This design was run with modified .lib files in place of the original ASAP7 PDK's. Gate delays, capacitances and power were changed (see the excerpt below), so these are not the results of the original ASAP7. The PDK's .lef, .gds and wire RC files are unchanged.

$ cat src/rtl/keystream_gen_if.sv
// rtl/keystream_gen_if.sv - seed/keystream handshake bundle for keystream_gen
interface keystream_gen_if;
    logic [15:0] seed_in;
    logic        seed_load;
    logic [7:0]  key_out;
    logic        key_valid;
    logic        key_ready;
    logic        busy;
    logic [7:0]  byte_cnt;
    logic [15:0] lfsr_state;

    // generator side
    modport master (
        input  seed_in, seed_load, key_ready,
        output key_out, key_valid, busy, byte_cnt, lfsr_state
    );

    // seeding / consuming side
    modport slave (
        output seed_in, seed_load, key_ready,
        input  key_out, key_valid, busy, byte_cnt, lfsr_state
    );
endinterface

$ cat src/rtl/keystream_gen.sv
// rtl/keystream_gen.sv - Galois LFSR keystream byte generator with valid/ready output
module keystream_gen (
    input  logic             clk,
    input  logic             rst,
    keystream_gen_if.master  ks
);
    localparam logic [15:0] LFSR_DEFAULT = 16'hACE1;
    localparam logic [15:0] LFSR_TAPS    = 16'hB400;

    typedef enum logic [1:0] {IDLE, GEN, HOLD} state_t;

    state_t      state, state_next;
    logic [15:0] lfsr;
    logic [7:0]  key_sh;
    logic [2:0]  bit_cnt;
    logic [7:0]  key_out_r;
    logic        key_valid_r;
    logic [7:0]  byte_cnt_r;

    logic [15:0] lfsr_shifted;
    logic [15:0] seed_eff;
    logic        handshake;
    logic        do_shift;
    logic        byte_done;

    // an all-zero seed would lock the LFSR, so it falls back to the default
    assign seed_eff     = (ks.seed_in == 16'h0000) ? LFSR_DEFAULT : ks.seed_in;
    assign lfsr_shifted = lfsr[0] ? ((lfsr >> 1) ^ LFSR_TAPS) : (lfsr >> 1);

    // next-state and per-cycle control; seed_load overrides every other transition
    always_comb begin
        state_next = state;
        handshake  = key_valid_r && ks.key_ready;
        do_shift   = (state == GEN) && !ks.seed_load;
        byte_done  = do_shift && (bit_cnt == 3'd7);
        case (state)
            IDLE:    state_next = IDLE;
            GEN:     if (bit_cnt == 3'd7) state_next = HOLD;
            HOLD:    if (handshake) state_next = GEN;
            default: state_next = IDLE;
        endcase
        if (ks.seed_load) begin
            state_next = GEN;
        end
    end

    // state, LFSR, byte assembly and accepted-byte counter
    always_ff @(posedge clk or posedge rst) begin
        if (rst) begin
            state       <= IDLE;
            lfsr        <= LFSR_DEFAULT;
            key_sh      <= 8'h00;
            bit_cnt     <= 3'd0;
            key_out_r   <= 8'h00;
            key_valid_r <= 1'b0;
            byte_cnt_r  <= 8'h00;
        end else begin
            state       <= state_next;
            key_valid_r <= (state_next == HOLD);
            if (ks.seed_load) begin
                lfsr       <= seed_eff;
                key_sh     <= 8'h00;
                bit_cnt    <= 3'd0;
                byte_cnt_r <= 8'h00;
            end else begin
                if (do_shift) begin
                    lfsr    <= lfsr_shifted;
                    key_sh  <= {key_sh[6:0], lfsr[0]};
                    bit_cnt <= bit_cnt + 3'd1;
                end
                if (byte_done) begin
                    key_out_r <= {key_sh[6:0], lfsr[0]};
                end
                if (handshake) begin
                    byte_cnt_r <= byte_cnt_r + 8'd1;
                end
            end
        end
    end

    assign ks.key_out    = key_out_r;
    assign ks.key_valid  = key_valid_r;
    assign ks.busy       = (state == GEN);
    assign ks.byte_cnt   = byte_cnt_r;
    assign ks.lfsr_state = lfsr;
endmodule
$ cat src/flat_wrapper.sv
// flat-port wrapper written by rule: the top's interface ports become plain ports
module keystream_gen_flat 
  (clk, rst, ks_seed_in, ks_seed_load, ks_key_ready, ks_key_out, ks_key_valid, ks_busy, ks_byte_cnt, ks_lfsr_state);
  keystream_gen_if ks_i ();
  input  logic clk;
  input  logic rst;
  input wire logic [$bits(ks_i.seed_in)-1:0] ks_seed_in;
  input wire logic [$bits(ks_i.seed_load)-1:0] ks_seed_load;
  input wire logic [$bits(ks_i.key_ready)-1:0] ks_key_ready;
  output wire logic [$bits(ks_i.key_out)-1:0] ks_key_out;
  output wire logic [$bits(ks_i.key_valid)-1:0] ks_key_valid;
  output wire logic [$bits(ks_i.busy)-1:0] ks_busy;
  output wire logic [$bits(ks_i.byte_cnt)-1:0] ks_byte_cnt;
  output wire logic [$bits(ks_i.lfsr_state)-1:0] ks_lfsr_state;
  assign ks_i.seed_in = ks_seed_in;
  assign ks_i.seed_load = ks_seed_load;
  assign ks_i.key_ready = ks_key_ready;
  assign ks_key_out = ks_i.key_out;
  assign ks_key_valid = ks_i.key_valid;
  assign ks_busy = ks_i.busy;
  assign ks_byte_cnt = ks_i.byte_cnt;
  assign ks_lfsr_state = ks_i.lfsr_state;
  keystream_gen u_core (.clk(clk), .rst(rst), .ks(ks_i));
endmodule
$ cat config.mk
export PLATFORM = asap7
export DESIGN_NAME = keystream_gen_flat
export DESIGN_NICKNAME = d
export VERILOG_FILES = /design/src/rtl/keystream_gen_if.sv /design/src/rtl/keystream_gen.sv /design/src/flat_wrapper.sv
export SDC_FILE = /design/constraint.sdc
export NUM_CORES = 1
export LEC_CHECK = 0
export BUFFER_PORTS_ARGS = -buffer_cell BUFx2_ASAP7_75t_R
export CAP_MARGIN = 20
export CORE_MARGIN = 1
export CORE_UTILIZATION = 25
export CORNER = TC
export CTS_CLUSTER_SIZE = 16
export DETAILED_ROUTE_END_ITERATION = 8
export PLACE_DENSITY = 0.52
export SLEW_MARGIN = 5
export SYNTH_ARGS = -nofsm -noshare
export SYNTH_HDL_FRONTEND = slang
export SYNTH_SLANG_ARGS = --single-unit
export TC_NLDM_LIB_FILES = /design/modified/asap7sc7p5t_AO_RVT_TT_nldm_211120.lib /design/modified/asap7sc7p5t_INVBUF_RVT_TT_nldm_220122.lib /design/modified/asap7sc7p5t_OA_RVT_TT_nldm_211120.lib /design/modified/asap7sc7p5t_SIMPLE_RVT_TT_nldm_211120.lib /design/modified/asap7sc7p5t_SEQ_RVT_TT_nldm_220123.lib
$ cat constraint.sdc
# times in ps, capacitances in fF
create_clock -name clk -period 260 [get_ports clk]
set_input_delay 26 -clock clk [delete_from_list [all_inputs] [get_ports clk]]
set_output_delay 26 -clock clk [all_outputs]
set_load 1 [all_outputs]
$ cat asap7_excerpts/config.mk
# From asap7/config.mk (excerpt)
# A value set with ?= is a default, which the design's own settings replace.
export DONT_USE_CELLS          = *x1p*_ASAP7* *xp*_ASAP7*
export DONT_USE_CELLS          += SDF* ICG*
export MIN_ROUTING_LAYER       ?= M2
export MIN_CLK_ROUTING_LAYER   ?= M4
export MAX_ROUTING_LAYER       ?= M7
$ cat asap7_excerpts/tech.lef
# From asap7/lef/asap7_tech_1x_201209.lef (excerpt)
LAYER M2
  TYPE ROUTING ;
  DIRECTION HORIZONTAL ;
  WIDTH 0.018 ;
  PITCH 0.045 0.036 ;
END M2
LAYER M3
  TYPE ROUTING ;
  DIRECTION VERTICAL ;
  PITCH 0.036 ;
  WIDTH 0.018 ;
END M3
LAYER M4
  TYPE ROUTING ;
  DIRECTION HORIZONTAL ;
  PITCH 0.048 ;
  WIDTH 0.024 ;
END M4
LAYER M5
  TYPE ROUTING ;
  DIRECTION VERTICAL ;
  PITCH 0.048 ;
  WIDTH 0.024 ;
END M5
LAYER M6
  TYPE ROUTING ;
  DIRECTION HORIZONTAL ;
  PITCH 0.064 ;
  WIDTH 0.032 ;
END M6
LAYER M7
  TYPE ROUTING ;
  DIRECTION VERTICAL ;
  PITCH 0.064 ;
  WIDTH 0.032 ;
  TYPE ROUTING ;
  DIRECTION VERTICAL ;
END M7
# From asap7/lef/asap7sc7p5t_28_R_1x_220121a.lef (excerpt)
SITE asap7sc7p5t
  CLASS CORE ;
  SIZE 0.054 BY 0.270 ;
END asap7sc7p5t
$ cat asap7_excerpts/setRC.tcl
# From asap7/setRC.tcl (excerpt)
# kohm/um and fF/um, for estimates until the routed wires are extracted.
set_layer_rc -layer M2 -resistance 4.62311E-02 -capacitance 1.84542E-01
set_layer_rc -layer M3 -resistance 3.63251E-02 -capacitance 1.53955E-01
set_layer_rc -layer M4 -resistance 2.03083E-02 -capacitance 1.89434E-01
set_layer_rc -layer M5 -resistance 1.93005E-02 -capacitance 1.71593E-01
set_layer_rc -layer M6 -resistance 1.18619E-02 -capacitance 1.76146E-01
set_layer_rc -layer M7 -resistance 1.25311E-02 -capacitance 1.47030E-01
set_wire_rc -signal -resistance 3.23151E-02 -capacitance 1.73323E-01
set_wire_rc -clock -resistance 5.13971E-02 -capacitance 1.44549E-01
$ cat asap7_excerpts/modified/cells.lib
/* modified .lib (not the original values) */
/* An excerpt, not the whole library; the values are the modified ones that the flow read. It holds,
   for a selection of cell families, the type with the most instances after synthesis of the first
   run. Some cells of the worst setup path after layout of the first run are included. Some of that
   path's arcs have their delay table, with only the index points near the path's slews and loads.
   Further tables are examples, with their first few index points only. All files have the units and
   conditions of the first. Other cells, attributes and tables are omitted. */
/* /design/modified/asap7sc7p5t_AO_RVT_TT_nldm_211120.lib (modified) */
library (asap7sc7p5t_AO_RVT_TT_nldm_211120) {
  delay_model : table_lookup;
  capacitive_load_unit (1,ff);
  leakage_power_unit : "1pW";
  time_unit : "1ps";
  voltage_unit : "1V";
  nom_voltage : 0.7;
  lu_table_template (delay_template_7x7_x1) {
    variable_1 : input_net_transition;
    variable_2 : total_output_net_capacitance;
  }
  cell (AO21x1_ASAP7_75t_R) {
    area : 0.08748;
    leakage_power () {
      value : 97.0664;
    }
    pin (Y) {
      direction : output;
      function : "(A1 * A2) + (B)";
      timing () {
        related_pin : "A1";
        timing_sense : positive_unate;
        timing_type : combinational;
        cell_rise (delay_template_7x7_x1) {
          index_1 ("5, 10");
          index_2 ("0.72, 1.44, 2.88");
          values ( \
            "12.6214, 15.0986, 19.6001", \
            "13.46, 15.9361, 20.4334" \
          );
        }
      }
    }
    pin (A1) {
      direction : input;
      capacitance : 0.45038;
    }
    pin (A2) {
      direction : input;
      capacitance : 0.461716;
    }
    pin (B) {
      direction : input;
      capacitance : 0.462297;
    }
  }
}
/* /design/modified/asap7sc7p5t_INVBUF_RVT_TT_nldm_220122.lib (modified) */
library (asap7sc7p5t_INVBUF_RVT_TT_nldm_211120) {
  lu_table_template (delay_template_7x7_x1) {
    variable_1 : input_net_transition;
    variable_2 : total_output_net_capacitance;
  }
  power_lut_template (power_template_7x7_x1) {
    variable_1 : input_transition_time;
    variable_2 : total_output_net_capacitance;
  }
  cell (BUFx2_ASAP7_75t_R) {
    area : 0.0729;
    leakage_power () {
      value : 158.254;
    }
    pin (Y) {
      direction : output;
      function : "A";
      timing () {
        related_pin : "A";
        timing_sense : positive_unate;
        timing_type : combinational;
        cell_fall (delay_template_7x7_x1) {
          index_1 ("20, 40");
          index_2 ("1.44, 2.88, 5.76");
          values ( \
            "17.8757, 20.1143, 24.0116", \
            "22.7035, 25.0662, 29.0293" \
          );
        }
      }
    }
    pin (A) {
      direction : input;
      capacitance : 0.470166;
    }
  }
  cell (BUFx3_ASAP7_75t_R) {
    area : 0.08748;
    pin (Y) {
      direction : output;
      function : "A";
      timing () {
        related_pin : "A";
        timing_sense : positive_unate;
        timing_type : combinational;
        cell_fall (delay_template_7x7_x1) {
          index_1 ("10, 20, 40");
          index_2 ("2.88, 5.76, 11.52");
          values ( \
            "15.4248, 18.2427, 23.2472", \
            "18.1773, 20.9796, 25.8571", \
            "22.9182, 25.8134, 30.8365" \
          );
        }
      }
    }
    pin (A) {
      direction : input;
      capacitance : 0.554039;
    }
  }
  cell (INVx1_ASAP7_75t_R) {
    area : 0.04374;
    leakage_power () {
      value : 75.2034;
    }
    pin (Y) {
      direction : output;
      function : "!A";
      internal_power () {
        related_pin : "A";
        rise_power (power_template_7x7_x1) {
          index_1 ("5, 10, 20");
          index_2 ("0.72, 1.44, 2.88");
          values ( \
            "0.209111, 0.214582, 0.218278", \
            "0.199928, 0.205089, 0.20667", \
            "0.196708, 0.199971, 0.206457" \
          );
        }
      }
    }
    pin (A) {
      direction : input;
      capacitance : 0.551736;
    }
  }
  cell (INVx3_ASAP7_75t_R) {
    area : 0.0729;
    pin (Y) {
      direction : output;
      function : "!A";
      timing () {
        related_pin : "A";
        timing_sense : negative_unate;
        timing_type : combinational;
        cell_fall (delay_template_7x7_x1) {
          index_1 ("20, 40");
          index_2 ("11.52, 23.04");
          values ( \
            "14.3653, 22.6398", \
            "18.8661, 27.4646" \
          );
        }
      }
    }
    pin (A) {
      direction : input;
      capacitance : 1.57251;
    }
  }
}
/* /design/modified/asap7sc7p5t_OA_RVT_TT_nldm_211120.lib (modified) */
library (asap7sc7p5t_OA_RVT_TT_nldm_211120) {
  lu_table_template (delay_template_7x7_x1) {
    variable_1 : input_net_transition;
    variable_2 : total_output_net_capacitance;
  }
  cell (OA21x2_ASAP7_75t_R) {
    area : 0.10206;
    leakage_power () {
      value : 183.157;
    }
    pin (Y) {
      direction : output;
      function : "(A1 * B) + (A2 * B)";
      timing () {
        related_pin : "A1";
        timing_sense : positive_unate;
        timing_type : combinational;
        cell_rise (delay_template_7x7_x1) {
          index_1 ("5, 10");
          index_2 ("1.44, 2.88");
          values ( \
            "23.5591, 27.6782", \
            "25.2578, 29.3741" \
          );
        }
      }
    }
    pin (A1) {
      direction : input;
      capacitance : 0.504762;
    }
    pin (A2) {
      direction : input;
      capacitance : 0.532251;
    }
    pin (B) {
      direction : input;
      capacitance : 0.521115;
    }
  }
}
/* /design/modified/asap7sc7p5t_SIMPLE_RVT_TT_nldm_211120.lib (modified) */
library (asap7sc7p5t_SIMPLE_RVT_TT_nldm_211120) {
  lu_table_template (delay_template_7x7_x1) {
    variable_1 : input_net_transition;
    variable_2 : total_output_net_capacitance;
  }
  power_lut_template (power_template_7x7_x1) {
    variable_1 : input_transition_time;
    variable_2 : total_output_net_capacitance;
  }
  cell (AND2x2_ASAP7_75t_R) {
    area : 0.08748;
    leakage_power () {
      value : 124.322;
    }
    pin (Y) {
      direction : output;
      function : "(A * B)";
      timing () {
        related_pin : "A";
        timing_sense : positive_unate;
        timing_type : combinational;
        cell_rise (delay_template_7x7_x1) {
          index_1 ("5, 10, 20");
          index_2 ("1.44, 2.88");
          values ( \
            "19.2292, 22.775", \
            "20.4278, 23.963", \
            "22.7123, 26.2414" \
          );
        }
      }
      internal_power () {
        related_pin : "B";
        rise_power (power_template_7x7_x1) {
          index_1 ("5, 10, 20");
          index_2 ("1.44, 2.88, 5.76");
          values ( \
            "0.315175, 0.329443, 0.344054", \
            "0.309087, 0.323199, 0.338144", \
            "0.298121, 0.306311, 0.319345" \
          );
        }
      }
    }
    pin (A) {
      direction : input;
      capacitance : 0.507492;
    }
    pin (B) {
      direction : input;
      capacitance : 0.552638;
    }
  }
  cell (NAND2x1_ASAP7_75t_R) {
    area : 0.08748;
    leakage_power () {
      value : 93.0602;
    }
    pin (Y) {
      direction : output;
      function : "(!A) + (!B)";
    }
    pin (A) {
      direction : input;
      capacitance : 0.950576;
    }
    pin (B) {
      direction : input;
      capacitance : 0.950718;
    }
  }
  cell (NAND2x2_ASAP7_75t_R) {
    area : 0.1458;
    pin (Y) {
      direction : output;
      function : "(!A) + (!B)";
      timing () {
        related_pin : "B";
        timing_sense : negative_unate;
        timing_type : combinational;
        cell_rise (delay_template_7x7_x1) {
          index_1 ("20, 40");
          index_2 ("2.88, 5.76, 11.52");
          values ( \
            "16.2425, 21.8893, 32.9742", \
            "21.7405, 28.8788, 40.3313" \
          );
        }
      }
    }
    pin (A) {
      direction : input;
      capacitance : 1.84517;
    }
    pin (B) {
      direction : input;
      capacitance : 1.95794;
    }
  }
  cell (NOR2x1_ASAP7_75t_R) {
    area : 0.08748;
    leakage_power () {
      value : 102.578;
    }
    pin (Y) {
      direction : output;
      function : "(!A * !B)";
      timing () {
        related_pin : "A";
        timing_sense : negative_unate;
        timing_type : combinational;
        cell_rise (delay_template_7x7_x1) {
          index_1 ("5, 10, 20");
          index_2 ("0.72, 1.44");
          values ( \
            "6.7422, 8.78036", \
            "7.83449, 9.88874", \
            "9.56874, 11.8546" \
          );
        }
      }
    }
    pin (A) {
      direction : input;
      capacitance : 0.851156;
    }
    pin (B) {
      direction : input;
      capacitance : 0.864603;
    }
  }
  cell (OR3x1_ASAP7_75t_R) {
    area : 0.08748;
    leakage_power () {
      value : 132.374;
    }
    pin (Y) {
      direction : output;
      function : "(A) + (B) + (C)";
      timing () {
        related_pin : "A";
        timing_sense : positive_unate;
        timing_type : combinational;
        cell_rise (delay_template_7x7_x1) {
          index_1 ("5, 10, 20");
          index_2 ("0.72, 1.44");
          values ( \
            "9.84548, 12.1101", \
            "11.0855, 13.3458", \
            "13.213, 15.4788" \
          );
        }
      }
    }
    pin (A) {
      direction : input;
      capacitance : 0.597424;
    }
    pin (B) {
      direction : input;
      capacitance : 0.558593;
    }
    pin (C) {
      direction : input;
      capacitance : 0.558881;
    }
  }
  cell (TIEHIx1_ASAP7_75t_R) {
    area : 0.04374;
    leakage_power () {
      value : 0.824223;
    }
    pin (H) {
      direction : output;
      function : "1";
    }
  }
  cell (XNOR2x2_ASAP7_75t_R) {
    area : 0.16038;
    leakage_power () {
      value : 236.537;
    }
    pin (Y) {
      direction : output;
      function : "(A * B) + (!A * !B)";
      timing () {
        related_pin : "A";
        timing_sense : positive_unate;
        timing_type : combinational;
        when : "B";
        cell_rise (delay_template_7x7_x1) {
          index_1 ("5, 10, 20");
          index_2 ("1.44, 2.88, 5.76");
          values ( \
            "20.3331, 23.7646, 29.6576", \
            "21.4052, 24.8363, 30.7304", \
            "23.4927, 26.9123, 32.7846" \
          );
        }
      }
    }
    pin (A) {
      direction : input;
      capacitance : 0.894843;
    }
    pin (B) {
      direction : input;
      capacitance : 0.86512;
    }
  }
}
/* /design/modified/asap7sc7p5t_SEQ_RVT_TT_nldm_220123.lib (modified) */
library (asap7sc7p5t_SEQ_RVT_TT_nldm_220123) {
  lu_table_template (delay_template_7x7) {
    variable_1 : input_net_transition;
    variable_2 : total_output_net_capacitance;
  }
  power_lut_template (passive_power_template_7x1) {
    variable_1 : input_transition_time;
  }
  cell (DFFASRHQNx1_ASAP7_75t_R) {
    area : 0.37908;
    leakage_power () {
      value : 461.688;
    }
    pin (QN) {
      direction : output;
      function : "IQN";
      timing () {
        related_pin : "CLK";
        timing_sense : non_unate;
        timing_type : rising_edge;
        cell_fall (delay_template_7x7) {
          index_1 ("20, 40, 80");
          index_2 ("1.44, 2.88, 5.76, 11.52");
          values ( \
            "57.5274, 65.7986, 78.0213, 97.6967", \
            "62.6825, 70.9562, 83.1826, 102.872", \
            "70.1611, 78.4372, 90.6668, 110.359" \
          );
        }
      }
    }
    pin (CLK) {
      direction : input;
      capacitance : 0.541592;
      internal_power () {
        when : "(!D * !RESETN * !SETN * !QN)";
        rise_power (passive_power_template_7x1) {
          index_1 ("5, 10, 20");
          values ( \
            "0.299056, 0.295801, 0.290335" \
          );
        }
      }
    }
    pin (D) {
      direction : input;
      capacitance : 0.657164;
    }
    pin (RESETN) {
      direction : input;
      capacitance : 0.865554;
    }
    pin (SETN) {
      direction : input;
      capacitance : 1.26296;
    }
    ff (IQN,IQNN) {
      clear : "!SETN";
      clocked_on : "CLK";
      next_state : "!D";
      preset : "!RESETN";
    }
  }
}
(results with the modified .lib)
# Use of the excerpt's cells after synthesis of the first run
# cell count area_um2
set synth_cells_by_type {}
lappend synth_cells_by_type {DFFASRHQNx1 44 16.680}
lappend synth_cells_by_type {INVx1 42 1.837}
lappend synth_cells_by_type {AND2x2 16 1.400}
lappend synth_cells_by_type {BUFx2 16 1.166}
lappend synth_cells_by_type {AO21x1 13 1.137}
lappend synth_cells_by_type {NAND2x1 13 1.137}
lappend synth_cells_by_type {OA21x2 11 1.123}
lappend synth_cells_by_type {OR3x1 9 0.787}
lappend synth_cells_by_type {XNOR2x2 3 0.481}
lappend synth_cells_by_type {BUFx3 3 0.262}
lappend synth_cells_by_type {NOR2x1 3 0.262}
lappend synth_cells_by_type {INVx3 2 0.146}
lappend synth_cells_by_type {NAND2x2 1 0.146}
lappend synth_cells_by_type {TIEHIx1 1 0.044}
lappend synth_cells_by_type {{other types (13)} 66 7.596}
lappend synth_cells_by_type {{all cells} 243 34.205}

# Slew, load and delay along the final worst setup path of the first run
# Extracted parasitics: loads include the wires, and delays are computed at the effective capacitance, not at the whole load.
dict set report layout_launch {
  kind {register to output}
  launch_clock_arrival_ps 41.6
}
# cell arc edge_in_out input_wire_delay_ps input_slew_ps fanout load_cap_fF cell_delay_ps out_arrival_ps
set layout_arcs {}
lappend layout_arcs {DFFASRHQNx1 {CLK -> QN} {rise -> fall} 0.0 20.2 4 2.99 66.2 107.8}
lappend layout_arcs {BUFx3 {A -> Y} {fall -> fall} 0.3 35.7 12 10.23 27.0 135.1}
lappend layout_arcs {NAND2x2 {B -> Y} {fall -> rise} 1.6 24.0 7 6.99 25.3 162.0}
lappend layout_arcs {INVx3 {A -> Y} {rise -> fall} 0.5 38.2 19 14.80 19.8 182.3}
lappend layout_arcs {BUFx2 {A -> Y} {fall -> fall} 2.0 29.5 1 1.11 19.6 203.9}
dict set report layout_capture {
  t_arrival_ps 204.0
  required_ps 234.0
  path_slack_ps 30.0
}

(results with the modified .lib)
==> impl_metrics.toml, run 1 <==
[sta]
period_share = 0.885
clock.fmax_mhz = 4350
worst_pin_slew_ps = 81.5
relSlewSlack = 0.745
fin_hold_ws_ps = 2.74
maxSlewViolCount = 0
setup_viol = 0
rsz0062_at_grt = "no"
fin_ws_ps = 30.0
hold_viol = 0
clock_skew_ps = 4.47
fin_tns_setup_ps = 0
fin_crit_ps = 230

[detailed_routing]
drc = 0
vias = 2473
viasPerCell = 5.87
drt_wl_total_um = 754
first_pass_iters = 3
avgRoutedWirePerCell_um = 1.79
drt_iter0_markers = 68
ant_nets = 0

[setup_path]
end_kind = "output port"
cp-start-kind = "flop"
path_class = "flop to output port"
critPathMaxFanout = 19
crit_required_ps = 234
cp_data_arrival_time_ps = 204

[pwr]
leakage_nw = 35.0
p_per_area_nw_per_um2 = 11300
peakVddDrop_mv = 2.59

[place]
routabilityCongestion = 0.559
place_ws_ps = 47.0
hpwl_um = 551
port_buffers = 53

[grt]
grt_pass1_wl_mm = 1.19
grtUsageTotal = 0.0492
grt_pass1_vias = 2390
grt_max_degree = 45
globalRouteOverflowTotal = 0

[synthesis]
synth-simple-area-share = 0.189
synth_top_cell_by_area = "DFFASRHQNx1"
avgSynthCellArea_um2 = 0.141
synthXorXnorAreaFrac = 0.0281
synth_area_leaders = "DFFASRHQNx1, INVx1, AND2x2"
yosysUniqueCellTypes = 27
netlist.area_leader.share = 0.488
synth_compound_area_frac = 0.190
synth_warnings = 1
synth_fa_ha_area_frac = 0
synth_cells = 243
syn_area_um2 = 34.2
ys_ff_latch = 44
synth_seq_area_share = 0.488
synth_comb_area_leader = "compound AO/OA/AOI/OAI gates"

[cts]
cts_buffer_depth = 2
cts_buffers = 5
clock-sinks = 44
insertion_delay_ps = 45
root_buffer = "BUFx4"
path_clk_slew_ps = 25
cts_tree = "done"
h-tree-depth = 2

[job]
cap_violations = 0

[floorplanning]
io_pins = 54
die-width_um = 13.7
core_um2 = 135
dieHeight_um = 13.7
rows = 43
start_util = 0.253
dieArea_um2 = 188

[hold_path]
min_path_type = "primary input to flop"

[layout]
fin_util = 0.313
drive_gt1_frac = 0.367
area_growth_pct = 23.9
n_antenna_cell = 0
nets = 355

[run_status]
status = "completed"
final timing paths:
kind | slack (ps) | to | cells after the start | start
max | 30 | ks_busy | 4 | u_core.ks.key_valid
min | 3 | u_core.ks.lfsr_state[15] | 2 | ks_seed_in[15]
max reg2reg | 46 | u_core.ks.key_out[0] | 4 | u_core.bit_cnt[1]
min reg2reg | 53 | u_core.ks.key_out[4] | 1 | u_core.key_sh[3]
max in group asynchronous | 200 | u_core.ks.lfsr_state[5] | 4 | rst
min in group asynchronous | 9 | u_core.ks.lfsr_state[12] | 4 | rst
cell type report:
type	instances	area [um2]
fillers	685	93.0
clock inverters	2	0.175
well taps	86	2.51
flip-flops and latches	44	16.7
clock buffers	5	0.510
multi-input cells	134	13.9
inverters	44	1.98
tie cells	44	1.92
repair buffers	62	4.68
sequential cells by signal, indices dropped and copies added, names as in the netlist:
name and flops:
u_core.ks.lfsr_state 16, u_core.state 1, u_core.key_sh 7, u_core.ks.byte_cnt 8, u_core.ks.key_valid 1, u_core.ks.key_out 8, u_core.bit_cnt 3
routing by layer:
layer / wire length, um / share of wire / GRT usage / vias up
M1: - / - / - / 928
M2: 312 / 0.41 / 0.113 / 1386
M3: 365 / 0.48 / 0.0962 / 128
M4: 50 / 0.066 / 0.0144 / 31
M5: 25 / 0.033 / 0.0163 / 0
M6: 0 / 0 / 0 / 0
M7: 0 / 0 / 0 / -
cell usage in the layout, fill, tap and decap left out, drive strengths merged:
master,n
OAI21,5
AND5,2
AO221,1
TIEHI,44
NOR2,3
AND3,15
OR4,5
INV,46
NAND2,14
NOR3,1
OR2,2
OR3,9
AOI21,12
AO21,13
OA22,8
XNOR2,3
OA211,8
DFFASRHQN,44
XOR2,3
BUF,67
AND2,16
OA21,11
OR5,3
power breakdown:
group | switching [mW] | internal, mW | leakage, nW | total (mW)
clock | 0.0742 | 0.0683 | 0.993 | 0.143
sequential | 0.0123 | 0.189 | 11.9 | 0.201
combinational | 0.0476 | 0.0856 | 22.1 | 0.133
total | 0.134 | 0.343 | 35.0 | 0.477
repair_timing:
action                                 CTS  global route
gates resized for setup                  0             0
hold buffers                             2             0
setup buffers                            0             0
endpoints found under the hold margin    9             0
through the flow:
stage,cell area (um2),total power [mW],cells
detailed placement,41.6,0.340,412
CTS,42.4,0.481,421
global route,42.4,0.493,421
global placement,41.6,0.339,412
finish,42.4,0.477,421
floorplan,36.1,0.299,286
cells in the mapped netlist:
master / n
NOR2x1: 3
INVx3: 2
OAI21x1: 5
OR3x1: 9
INVx1: 42
XOR2x2: 3
BUFx2: 16
AND2x2: 16
OR2x2: 2
OR4x1: 5
AOI21x1: 12
TIEHIx1: 1
OA21x2: 11
AO221x1: 1
AO21x1: 13
BUFx3: 3
AND5x1: 2
BUFx6f: 1
OA211x2: 8
AND3x1: 15
XNOR2x2: 3
OR5x1: 3
OA22x2: 8
DFFASRHQNx1: 44
NAND2x1: 13
NAND2x2: 1
NOR3x1: 1
logic make-up (layout without fill, tap and decap cells):
| family | after synthesis | count (layout) |
|---|---|---|
| AND/OR/NAND/NOR | 70 | 70 |
| buffers and inverters | 64 | 113 |
| AO/OA/AOI/OAI | 58 | 58 |
| flip-flops | 44 | 44 |
| XOR/XNOR | 6 | 6 |
| other | 1 | 44 |
critical path, stage by stage, from the launching register on:
cell	delay, ps
DFFASRHQNx1	66
BUFx3	27
NAND2x2	25
INVx3	20
BUFx2	20
Power figures use the tool's default switching activity.
==> run 2: changes to the inputs <==
--- a/config.mk
+++ b/config.mk
@@ -6,13 +6,13 @@
 export NUM_CORES = 1
 export LEC_CHECK = 0
 export BUFFER_PORTS_ARGS = -buffer_cell BUFx2_ASAP7_75t_R
-export CAP_MARGIN = 20
-export CORE_MARGIN = 1
+export CAP_MARGIN = 0
 export CORE_UTILIZATION = 25
 export CORNER = TC
 export CTS_CLUSTER_SIZE = 16
 export DETAILED_ROUTE_END_ITERATION = 8
 export PLACE_DENSITY = 0.52
+export REMOVE_ABC_BUFFERS = 1
 export SLEW_MARGIN = 5
 export SYNTH_ARGS = -nofsm -noshare
 export SYNTH_HDL_FRONTEND = slang
(results with the modified .lib)
==> impl_metrics.toml, run 2 (same netlist as run 1, synthesis figures left out) <==
[floorplanning]
die-width_um = 13.7
dieHeight_um = 13.7
rows = 43
dieArea_um2 = 188
start_util = 0.253
io_pins = 54
core_um2 = 135

[sta]
clock.fmax_mhz = 4650
hold_viol = 0
fin_crit_ps = 215
maxSlewViolCount = 0
period_share = 0.827
rsz0062_at_grt = "no"
worst_pin_slew_ps = 80.5
fin_hold_ws_ps = 3.55
fin_tns_setup_ps = 0
relSlewSlack = 0.748
fin_ws_ps = 45.1
clock_skew_ps = 3.73
setup_viol = 0

[layout]
fill_cells = 656
layout_common_cells = "BUFx2, DFFASRHQNx1, TIEHIx1"
instances_no_fill = 421
drive_gt1_frac = 0.367
design_area_um2 = 42.7
area_growth_pct = 24.9
layout_commonest_cell = "BUFx2"
nets = 354
n_antenna_cell = 0
largest_register_ffs = 16

[place]
place_inst = 411
port_buffers = 53
placed_area_um2 = 41.5
routabilityCongestion = 0.530
place_ws_ps = 47.3
hpwl_um = 528

[cts]
cts_buffer_depth = 2
path_clk_slew_ps = 24
h-tree-depth = 2
insertion_delay_ps = 44
clock-sinks = 44
root_buffer = "BUFx4"
cts_resized = 0
post-cts-setup-buffers = 0
cts_buffers = 5
cts_tree = "done"
hold_buffers = 2

[setup_path]
cp-start-kind = "flop"
ff2ff_path_depth = 4
critPathMaxFanout = 12
ff2ff_setup_slack_ps = 45
r2r_start = "u_core.bit_cnt[1]"
crit_required_ps = 288
crit_start = "u_core.bit_cnt[1]"
regToRegEndpoint = "u_core.ks.key_out[7]"
end_kind = "flop"
cp_data_arrival_time_ps = 243
path_class = "flop to flop"

[hold_path]
whs_endpoint = "u_core.ks.lfsr_state[7]"
hp-start = "ks_seed_in[7]"
hold_depth = 2
min_path_type = "primary input to flop"

[detailed_routing]
wl_m4_um = 64
drt_iter0_markers = 73
vias = 2439
first_pass_iters = 3
drc = 0
wl_m3_um = 348
top_layer = "M5"
avgRoutedWirePerCell_um = 1.73
viasPerCell = 5.79
wl_m2_um = 298
drt_wl_total_um = 727
ant_nets = 0

[grt]
grt_pass1_vias = 2400
grtUsageTotal = 0.0474
grt_max_degree = 45
grt_pass1_wl_mm = 1.17
globalRouteOverflowTotal = 0

[pwr]
p_per_area_nw_per_um2 = 11900
leakage_nw = 35.1
peakVddDrop_mv = 4.04

[run_status]
status = "completed"

[job]
cap_violations = 0
## run 2: routing by layer
| metal | GRT usage | up-vias |
|---|---|---|
| M6 | 0 | 0 |
| M2 | 0.107 | 1363 |
| M3 | 0.0946 | 124 |
| M4 | 0.0198 | 25 |
| M5 | 0.00934 | 0 |
| M7 | 0 | - |
| M1 | - | 927 |
## run 2: how the worst max path moves through the flow
stage / endpoint / slack, ps
6_report: u_core.ks.key_out[7] / 45
5_1_grt: u_core.ks.key_out[0] / 40
4_1_cts: u_core.ks.key_out[1] / 46
3_5_place_dp: u_core.ks.key_out[1] / 47
3_3_place_gp: u_core.ks.key_out[7] / 52
2_1_floorplan: u_core.ks.key_out[0] / 24
## run 2: final cells by class
type / count / area [um2] / area share
flip-flops and latches: 44 / 16.7 / 0.390
multi-input cells: 134 / 13.9 / 0.326
repair buffers: 61 / 4.59 / 0.107
well taps: 86 / 2.51 / 0.0587
inverters: 44 / 1.98 / 0.0464
tie cells: 44 / 1.92 / 0.0450
clock buffers: 6 / 0.714 / 0.0167
clock inverters: 2 / 0.408 / 0.00955
## run 2: where the power goes
| part | switching, mW | total (mW) | internal (mW) |
|---|---|---|---|
| combinational | 0.0466 | 0.132 | 0.0856 |
| clock | 0.0775 | 0.175 | 0.0979 |
| sequential | 0.0122 | 0.201 | 0.189 |
| total | 0.136 | 0.509 | 0.373 |
## run 2: per-stage QoR
step	utilization	power [mW]
2_1_floorplan	-	0.293
3_5_place_dp	0.306	0.339
4_1_cts	0.316	0.514
5_1_grt	0.316	0.525
3_3_place_gp	0.306	0.339
6_report	0.316	0.509
## run 2: worst max-delay path, stage by stage, from the launching register on
cell and delay [ps]:
DFFASRHQNx1 65, OR3x1 32, OR4x1 54, NAND2x1 20
OA21x2 26
==> run 3: changes to the inputs <==
--- a/config.mk
+++ b/config.mk
@@ -11,7 +11,7 @@
 export CORNER = TC
 export CTS_CLUSTER_SIZE = 16
 export DETAILED_ROUTE_END_ITERATION = 8
-export PLACE_DENSITY = 0.52
+export PLACE_DENSITY = 0.54
 export REMOVE_ABC_BUFFERS = 1
 export SLEW_MARGIN = 5
 export SYNTH_ARGS = -nofsm -noshare
==> constraint.sdc (replaced) <==
# times in ps, capacitances in fF
create_clock -name clk -period 190 [get_ports clk]
set_input_delay 19 -clock clk [delete_from_list [all_inputs] [get_ports clk]]
set_output_delay 19 -clock clk [all_outputs]
set_load 1 [all_outputs]
(results with the modified .lib)
==> impl_metrics.toml, run 3 (same netlist as run 1, synthesis figures left out) <==
[run_status]
status = "finished with violations"
violations = "hold timing, setup timing"

[job]
cap_violations = 0

[pwr]
p_per_area_nw_per_um2 = 15000
total_power_mw = 0.687
peakVddDrop_mv = 4.02
leakage_nw = 41.2

[detailed_routing]
vias = 2576
drc = 0
avgRoutedWirePerCell_um = 1.64
ant_nets = 0
drt_iter0_markers = 58
drt_wl_total_um = 745
first_pass_iters = 3
viasPerCell = 5.69

[cts]
path_clk_slew_ps = 24
root_buffer = "BUFx4"
insertion_delay_ps = 44
clock-sinks = 44
cts_buffer_depth = 2
h-tree-depth = 2
cts_buffers = 5
cts_tree = "done"

[layout]
area_growth_pct = 33.8
drive_gt1_frac = 0.431
final-seq-area_um2 = 16.7
n_antenna_cell = 0
design_area_um2 = 45.8
nets = 386
layout_common_cells = "BUFx2, DFFASRHQNx1, TIEHIx1"
layout_commonest_cell = "BUFx2"
instances_no_fill = 453
multiInputGateArea_um2 = 14.2
fill_cells = 697
largest_register_ffs = 16

[sta]
clock.fmax_mhz = 5160
fin_hold_ws_ps = -1.53
fin_ws_ps = -3.64
rsz0062_at_grt = "yes"
clock_skew_ps = 3.72
period_share = 1.02
worst_pin_slew_ps = 82.8
relSlewSlack = 0.741
fin_tns_setup_ps = -3.85
fin_crit_ps = 194
hold_viol = 3
setup_viol = 2
maxSlewViolCount = 0

[floorplanning]
start_util = 0.253
dieArea_um2 = 188
io_pins = 54
die-width_um = 13.7
dieHeight_um = 13.7
rows = 43
core_um2 = 135

[setup_path]
path_class = "flop to flop"
cp_data_arrival_time_ps = 222
path_buf_inv = 1
cp_top_family = "simple AND/OR/NAND/NOR gates"
critPathSlowestCell = "DFFASRHQNx1"
end_kind = "flop"
critPathMaxFanout = 3
max_stage_delay_ps = 63
crit_required_ps = 218
cp-start-kind = "flop"
cp_cell_sequence = "BUFx3 -> OR2x2 -> OR4x1 -> XNOR2x2 -> AND2x2"

[grt]
grt_use_m4 = 0.0196
grt.busiest_layer = "M2"
use_m2 = 0.116
grtUsageTotal = 0.0478
grt_pass1_wl_mm = 1.18
globalRouteOverflowTotal = 0
grt_max_degree = 45
grtUsagem3 = 0.0889
grt_pass1_vias = 2401

[place]
port_buffers = 53
routabilityCongestion = 0.531
hpwl_um = 561
place_inst = 427
placed_area_um2 = 42.9

[hold_path]
min_path_type = "primary input to asynchronous set/reset pin"
## run 3: timing repair
action	4_1_cts	5_1_grt
hold buffers	11	0
setup endpoints to repair	7	13
gates resized for setup	5	1
endpoints found under the hold margin	46	0
setup buffers	3	4
pin swaps	3	4
## run 3: through the flow
step | setup WS, ps | utilization
2_1_floorplan | -46.1 | -
6_report | -3.64 | 0.338
4_1_cts | -3.63 | 0.335
5_1_grt | -7.95 | 0.338
3_3_place_gp | 0.975 | 0.317
3_5_place_dp | -0.145 | 0.317
## run 3: report_power, final
| group | switching [mW] | internal [mW] |
|---|---|---|
| sequential | 0.0163 | 0.259 |
| combinational | 0.0671 | 0.131 |
| clock | 0.111 | 0.103 |
## run 3: final cells by class
type,count,area share
flip-flops and latches,44,0.365
multi-input cells,134,0.311
well taps,86,0.0548
clock inverters,3,0.0118
repair buffers,93,0.161
clock buffers,5,0.0112
inverters,44,0.0437
tie cells,44,0.0421
## run 3: final timing paths
check                               startpoint                 endpoint  slack (ps)  depth (start not counted)
max in group asynchronous                  rst  u_core.ks.lfsr_state[5]         136                          4
setup / recovery           u_core.ks.key_valid    u_core.ks.byte_cnt[3]          -4                          5
hold reg to reg               u_core.key_sh[2]     u_core.ks.key_out[3]          54                          1
min in group clk                 ks_seed_in[8]  u_core.ks.lfsr_state[8]           2                          3
hold / removal                             rst     u_core.ks.key_out[7]          -2                          4
setup reg to reg           u_core.ks.key_valid    u_core.ks.byte_cnt[3]          -4                          5
## run 3: per-layer routing
| layer | vias to the layer above | wire length (um) |
|---|---|---|
| M1 | 991 | - |
| M2 | 1439 | 321 |
| M3 | 121 | 340 |
| M4 | 25 | 68 |
| M5 | 0 | 15 |
| M6 | 0 | 0 |
| M7 | - | 0 |
## run 3: worst register-to-register path: stages (launching register included)
cell and delay (ps):
DFFASRHQNx1 63, BUFx3 20, OR2x2 18, OR4x1 31, XNOR2x2 29, AND2x2 18
